[src/rtl/pipe_stall_ctrl_pkg.sv]
// Shared pipeline definitions: operand-use encodings, exception vector and
// the MDU sequencer state encoding.
package pipe_stall_ctrl_pkg;

    localparam logic [1:0]  TUSE_NONE  = 2'd3;
    localparam logic [31:0] EXC_VECTOR = 32'h0000_4180;

    typedef enum logic {
        RUN      = 1'b0,
        MDU_WAIT = 1'b1
    } mdu_state_e;

endpackage

[src/rtl/pipe_stall_ctrl_mdu_busy_cnt.sv]
// MDU busy countdown: loads the op latency on an accepted start and holds
// busy_o high for exactly that many cycles.
module mdu_busy_cnt
    import pipe_stall_ctrl_pkg::*;
#(
    parameter int MULT_CYCLES = 5,
    parameter int DIV_CYCLES  = 10,
    parameter int CNT_W       = 4
) (
    input  logic clk,
    input  logic reset,
    input  logic start_i,
    input  logic is_div_i,
    input  logic req_i,
    output logic busy_o
);

    localparam logic [CNT_W-1:0] MULT_LOAD = CNT_W'(MULT_CYCLES);
    localparam logic [CNT_W-1:0] DIV_LOAD  = CNT_W'(DIV_CYCLES);

    mdu_state_e       state_q;
    logic [CNT_W-1:0] cnt_q;
    logic             busy_q;

    // An exception only blocks a new start; an op already running must still
    // commit HI/LO, so the countdown ignores req_i once in MDU_WAIT.
    always_ff @(posedge clk) begin
        if (reset) begin
            state_q <= RUN;
            cnt_q   <= '0;
            busy_q  <= 1'b0;
        end else begin
            case (state_q)
                RUN: begin
                    if (start_i && !req_i) begin
                        cnt_q   <= is_div_i ? DIV_LOAD : MULT_LOAD;
                        state_q <= MDU_WAIT;
                        busy_q  <= 1'b1;
                    end
                end
                MDU_WAIT: begin
                    if (cnt_q <= CNT_W'(1)) begin
                        cnt_q   <= '0;
                        state_q <= RUN;
                        busy_q  <= 1'b0;
                    end else begin
                        cnt_q <= cnt_q - CNT_W'(1);
                    end
                end
                default: begin
                    state_q <= RUN;
                    cnt_q   <= '0;
                    busy_q  <= 1'b0;
                end
            endcase
        end
    end

    assign busy_o = busy_q;

    // The D-stage MDU stall keeps a second start out of E while busy.
    assert property (@(posedge clk) disable iff (reset)
                     !(state_q == MDU_WAIT && start_i));

endmodule

[src/rtl/pipe_stall_ctrl.sv]
// Stall/flush sequencer for the 5-stage pipeline: drives the F/D enables and
// E/M/W clears from operand hazards, the MDU busy window and exceptions.
module pipe_stall_ctrl
    import pipe_stall_ctrl_pkg::*;
#(
    parameter int MULT_CYCLES = 5,
    parameter int DIV_CYCLES  = 10,
    parameter int CNT_W       = 4
) (
    input  logic       clk,
    input  logic       reset,
    input  logic       req,
    input  logic [4:0] D_rs,
    input  logic [4:0] D_rt,
    input  logic [1:0] D_rs_tuse,
    input  logic [1:0] D_rt_tuse,
    input  logic       D_is_mdu,
    input  logic [4:0] E_waddr,
    input  logic [1:0] E_tnew,
    input  logic [4:0] M_waddr,
    input  logic [1:0] M_tnew,
    input  logic       E_mdu_start,
    input  logic       E_mdu_div,
    output logic       F_en,
    output logic       D_en,
    output logic       E_clr,
    output logic       M_clr,
    output logic       W_clr,
    output logic       mdu_busy,
    output logic       stall
);

    logic busy;
    logic rs_used, rt_used;
    logic stall_rs, stall_rt, stall_mdu, stall_raw;

    mdu_busy_cnt #(
        .MULT_CYCLES(MULT_CYCLES),
        .DIV_CYCLES (DIV_CYCLES),
        .CNT_W      (CNT_W)
    ) u_mdu_busy_cnt (
        .clk     (clk),
        .reset   (reset),
        .start_i (E_mdu_start),
        .is_div_i(E_mdu_div),
        .req_i   (req),
        .busy_o  (busy)
    );

    assign mdu_busy = busy;

    // A register index of 0 is $0, which never carries a pending result.
    assign rs_used  = (D_rs != 5'd0) && (D_rs_tuse != TUSE_NONE);
    assign rt_used  = (D_rt != 5'd0) && (D_rt_tuse != TUSE_NONE);

    assign stall_rs = rs_used &&
                      (((D_rs == E_waddr) && (E_tnew > D_rs_tuse)) ||
                       ((D_rs == M_waddr) && (M_tnew > D_rs_tuse)));
    assign stall_rt = rt_used &&
                      (((D_rt == E_waddr) && (E_tnew > D_rt_tuse)) ||
                       ((D_rt == M_waddr) && (M_tnew > D_rt_tuse)));

    assign stall_mdu = D_is_mdu && (busy || E_mdu_start);
    assign stall_raw = (stall_rs || stall_rt || stall_mdu) && !req;

    // Priority: reset flush, then exception flush, then hazard stall.
    always_comb begin
        F_en  = 1'b1;
        D_en  = 1'b1;
        E_clr = 1'b0;
        M_clr = 1'b0;
        W_clr = 1'b0;
        stall = 1'b0;
        if (reset) begin
            F_en  = 1'b0;
            D_en  = 1'b0;
            E_clr = 1'b1;
            M_clr = 1'b1;
            W_clr = 1'b1;
        end else if (req) begin
            E_clr = 1'b1;
            M_clr = 1'b1;
            W_clr = 1'b1;
        end else if (stall_raw) begin
            F_en  = 1'b0;
            D_en  = 1'b0;
            E_clr = 1'b1;
            stall = 1'b1;
        end
    end

endmodule

[config.mk]
export PLATFORM = asap7
export DESIGN_NAME = pipe_stall_ctrl
export DESIGN_NICKNAME = d
export VERILOG_FILES = /design/src/rtl/pipe_stall_ctrl_pkg.sv /design/src/rtl/pipe_stall_ctrl_mdu_busy_cnt.sv /design/src/rtl/pipe_stall_ctrl.sv
export SDC_FILE = /design/constraint.sdc
export NUM_CORES = 1
export LEC_CHECK = 0
export BUFFER_PORTS_ARGS = -buffer_cell BUFx4_ASAP7_75t_R
export CAP_MARGIN = 20
export CORE_ASPECT_RATIO = 0.75
export CORE_MARGIN = 1.5
export CORE_UTILIZATION = 35
export CORNER = TC
export DETAILED_ROUTE_END_ITERATION = 6
export GPL_TIMING_DRIVEN = 0
export PLACE_DENSITY_LB_ADDON = 0.05
export SETUP_SLACK_MARGIN = 5.0
export SYNTH_ARGS = -nofsm -noshare
export SYNTH_HDL_FRONTEND = slang
export SYNTH_SLANG_ARGS = --single-unit
[constraint.sdc]
# times in ps, capacitances in fF
create_clock -name clk -period 360 [get_ports clk]
set_input_delay 72 -clock clk [delete_from_list [all_inputs] [get_ports clk]]
set_output_delay 72 -clock clk [all_outputs]
set_load 5 [all_outputs]
==> results_dict.tcl <==
set metrics [dict create \
    status "completed" \
    arrival_ps 284 \
    initial_core_util 0.3659 \
    max_cap_viol_count 0 \
    postSynthCellCount 100 \
    ys_seq_elements 6 \
    fillCellCount 194 \
    synthFlopType "DFFHQNx1" \
    synth_nets 134 \
    finalNetCount 181 \
    top_layer_used "M5" \
    cts_buffers 3 \
    crit_family "compound AO/OA/AOI/OAI gates" \
    path_class "in2out" \
    synthAdderAreaFrac 0 \
    track_usage 0.04947 \
    fp-row-count 18 \
    layout-drive-gt1-share 0.4897 \
    drt-pass1-iter-count 2 \
    synth_comb_area_leader "compound AO/OA/AOI/OAI gates" \
    io_buffers 39 \
    cp-end-kind "output port" \
    crit_fanout 3 \
    synthXorXnorAreaFrac 0.2716 \
    coreArea_sq_um 32.28 \
    route.m3.wl_um 108 \
    antenna_left 0 \
    grt_pass1_wl_um 491 \
    setup_viol 0 \
    cts.sinks 6 \
    final_max_slew_viol_count 0 \
    cts-root-buf "BUFx2" \
    hp-class "reg2reg" \
    grt_pass1_vias 1028 \
    cp-start-kind "input port" \
    ios 41 \
    finalHoldViolations 0 \
    worstMarginPinSlew_ps 49.40 \
    holdBufCountCts 0 \
    grt_max_degree 8 \
    slew_headroom 0.8456 \
    dp.final_hpwl_um 270.3 \
    synth_area_leaders "XOR2x2 18%, DFFHQNx1 15%, XNOR2x2 9.5%, INVx1 7.4%, AO221x1 6.2%" \
    wire_per_inst_um 1.696 \
    p_leak_nw 15.89 \
    synth_top_area_frac 0.1765 \
    final.period_utilization 0.9875 \
    cp_cell_sequence "BUFx12f, XOR2x2, AO221x1, OR4x1, AO221x1, AO32x1, BUFx3, BUFx6f" \
    cts_buffer_depth 2 \
    m2_length_um 141 \
    vias 1068 \
    synthSimpleGateAreaFrac 0.1901 \
    grt_overflow 0 \
    power.density_nw_per_um2 4900 \
    cp_num_buf_inv 3 \
    worst_clock_skew_ps 1.831 \
    clk_pin_slew_ps 13 \
    dr.first_iter.drc_count 22 \
    yosysSeqAreaShare 0.1481 \
    n_antenna_cell 0 \
    post_synth.cell_area_avg_sq_um 0.1181 \
    fmax_mhz 2813 \
    final_cell_mix "22 x BUFx4, 20 x INVx1, 13 x XOR2x2" \
    wl_um 307 \
    drc 0 \
    cp_slowest_cell "OR4x1" \
    syn_area_sq_um 11.81 \
    dp.cells 175 \
    crit_path_frequent_cell "AO221x1" \
    ys.warnings.count 1 \
    cp_data_required_time_ps 288 \
    layoutNonFillerInstCount 181 \
    cts_tree "built" \
    clk-insertion-delay-late_ps 37 \
    via_per_inst 5.901 \
    final_common_cell "BUFx4" \
    synth_area_leader_cell "XOR2x2" \
    synth_cell_types 23 \
    die_y_um 8.030 \
    finalCriticalPeriod_ps 355.5 \
    async_flop_share 0 \
    dieArea_sq_um 77.95 \
    wl_m4_um 28 \
    max_stage_delay_ps 40 \
    die_w_um 9.707 \
    final_core_util 0.5628 \
    ir_drop_mv 0.7817 \
    cts_max_level 1 \
    synth_compound_area_frac 0.2975 \
    gp_congestion 0.4961 \
    syn_to_final_growth_pct 53.82 \
    grt_setup_unrepaired "yes" \
]
==> flip-flops by register name, summed over array words and instances, names as in the netlist <==
signal and flops:
u_mdu_busy_cnt.state_q 1, u_mdu_busy_cnt.busy_o 1, u_mdu_busy_cnt.cnt_q 4
==> layer usage <==
metal / global-route usage / vias to the layer above
M4: 0.02075 / 26
M7: 0 / -
M5: 0.02927 / 0
M6: 0 / 0
M3: 0.07160 / 72
M2: 0.1239 / 529
M1: - / 441
==> area by class of cell <==
class                      instances  area [sq um]  area share
buffer                             3        0.2333     0.01284
clock buffer                       3        0.2187     0.01204
sequential                         6         1.750     0.09631
tap                               36         1.050     0.05778
timing repair buffer              42         5.074      0.2793
inverter                          20        0.8748     0.04815
multi-input combinational         71         8.967      0.4936
==> timing repair <==
action | 4_1_cts | 5_1_grt
setup buffers | 3 | 0
setup endpoints to repair | 2 | 2
pin swaps | 20 | 10
gates resized for setup | 25 | 4
==> report_power, final <==
part,internal [mW],leakage [nW],switching (mW),total (mW)
Sequential,0.0222,1.35,0.00213,0.0243
Combinational,0.0291,14.3,0.0196,0.0487
Clock,0.00845,0.205,0.00750,0.0159
==> synth_stat cells, types with 3 or more instances <==
cell type and count:
INVx1 20, XOR2x2 13, OR4x1 7, XNOR2x2 7, AO21x1 6, DFFHQNx1 6
AO221x1 5, AOI21x1 4, AOI22x1 4, NAND2x1 4, NOR2x1 4, OR3x1 4
BUFx2 3
==> cell families (layout without fill, tap and decap cells) <==
| logic type | after synthesis | in the layout |
|---|---|---|
| buffers and inverters | 23 | 68 |
| AOI/OAI and AO/OA | 27 | 27 |
| xor gates and xnor gates | 20 | 20 |
| DFF | 6 | 6 |
| and+or+nand+nor | 24 | 24 |
==> worst paths after layout <==
check                                                         from                              endpoint  slack [ps]  cells after the start
worst max-delay path                                       D_rt[4]                                  F_en           4                      8
worst min-delay path            u_mdu_busy_cnt.busy_o$_SDFFE_PP0P_    u_mdu_busy_cnt.busy_o$_SDFFE_PP0P_          54                      1
worst max register to register   u_mdu_busy_cnt.state_q$_SDFF_PP0_  u_mdu_busy_cnt.cnt_q[1]$_SDFFE_PP0P_         149                      5
worst min register to register  u_mdu_busy_cnt.busy_o$_SDFFE_PP0P_    u_mdu_busy_cnt.busy_o$_SDFFE_PP0P_          54                      1
==> metrics by stage <==
stage	area, sq um	power [mW]	setup WS [ps]	setup TNS, ps	hold slack, ps
finish	18.17	0.08901	4.486	0	53.58
global route	18.17	0.09222	-0.1007	-0.1007	55.92
CTS	17.98	0.08885	3.715	0	54.44
detailed placement	16.84	0.07074	-19.96	-22.67	54.37
global placement	16.84	0.07077	-20.56	-23.81	52.71
floorplan	11.81	0.05252	8.962	0	51.61
(Power assumes the default switching activity.)
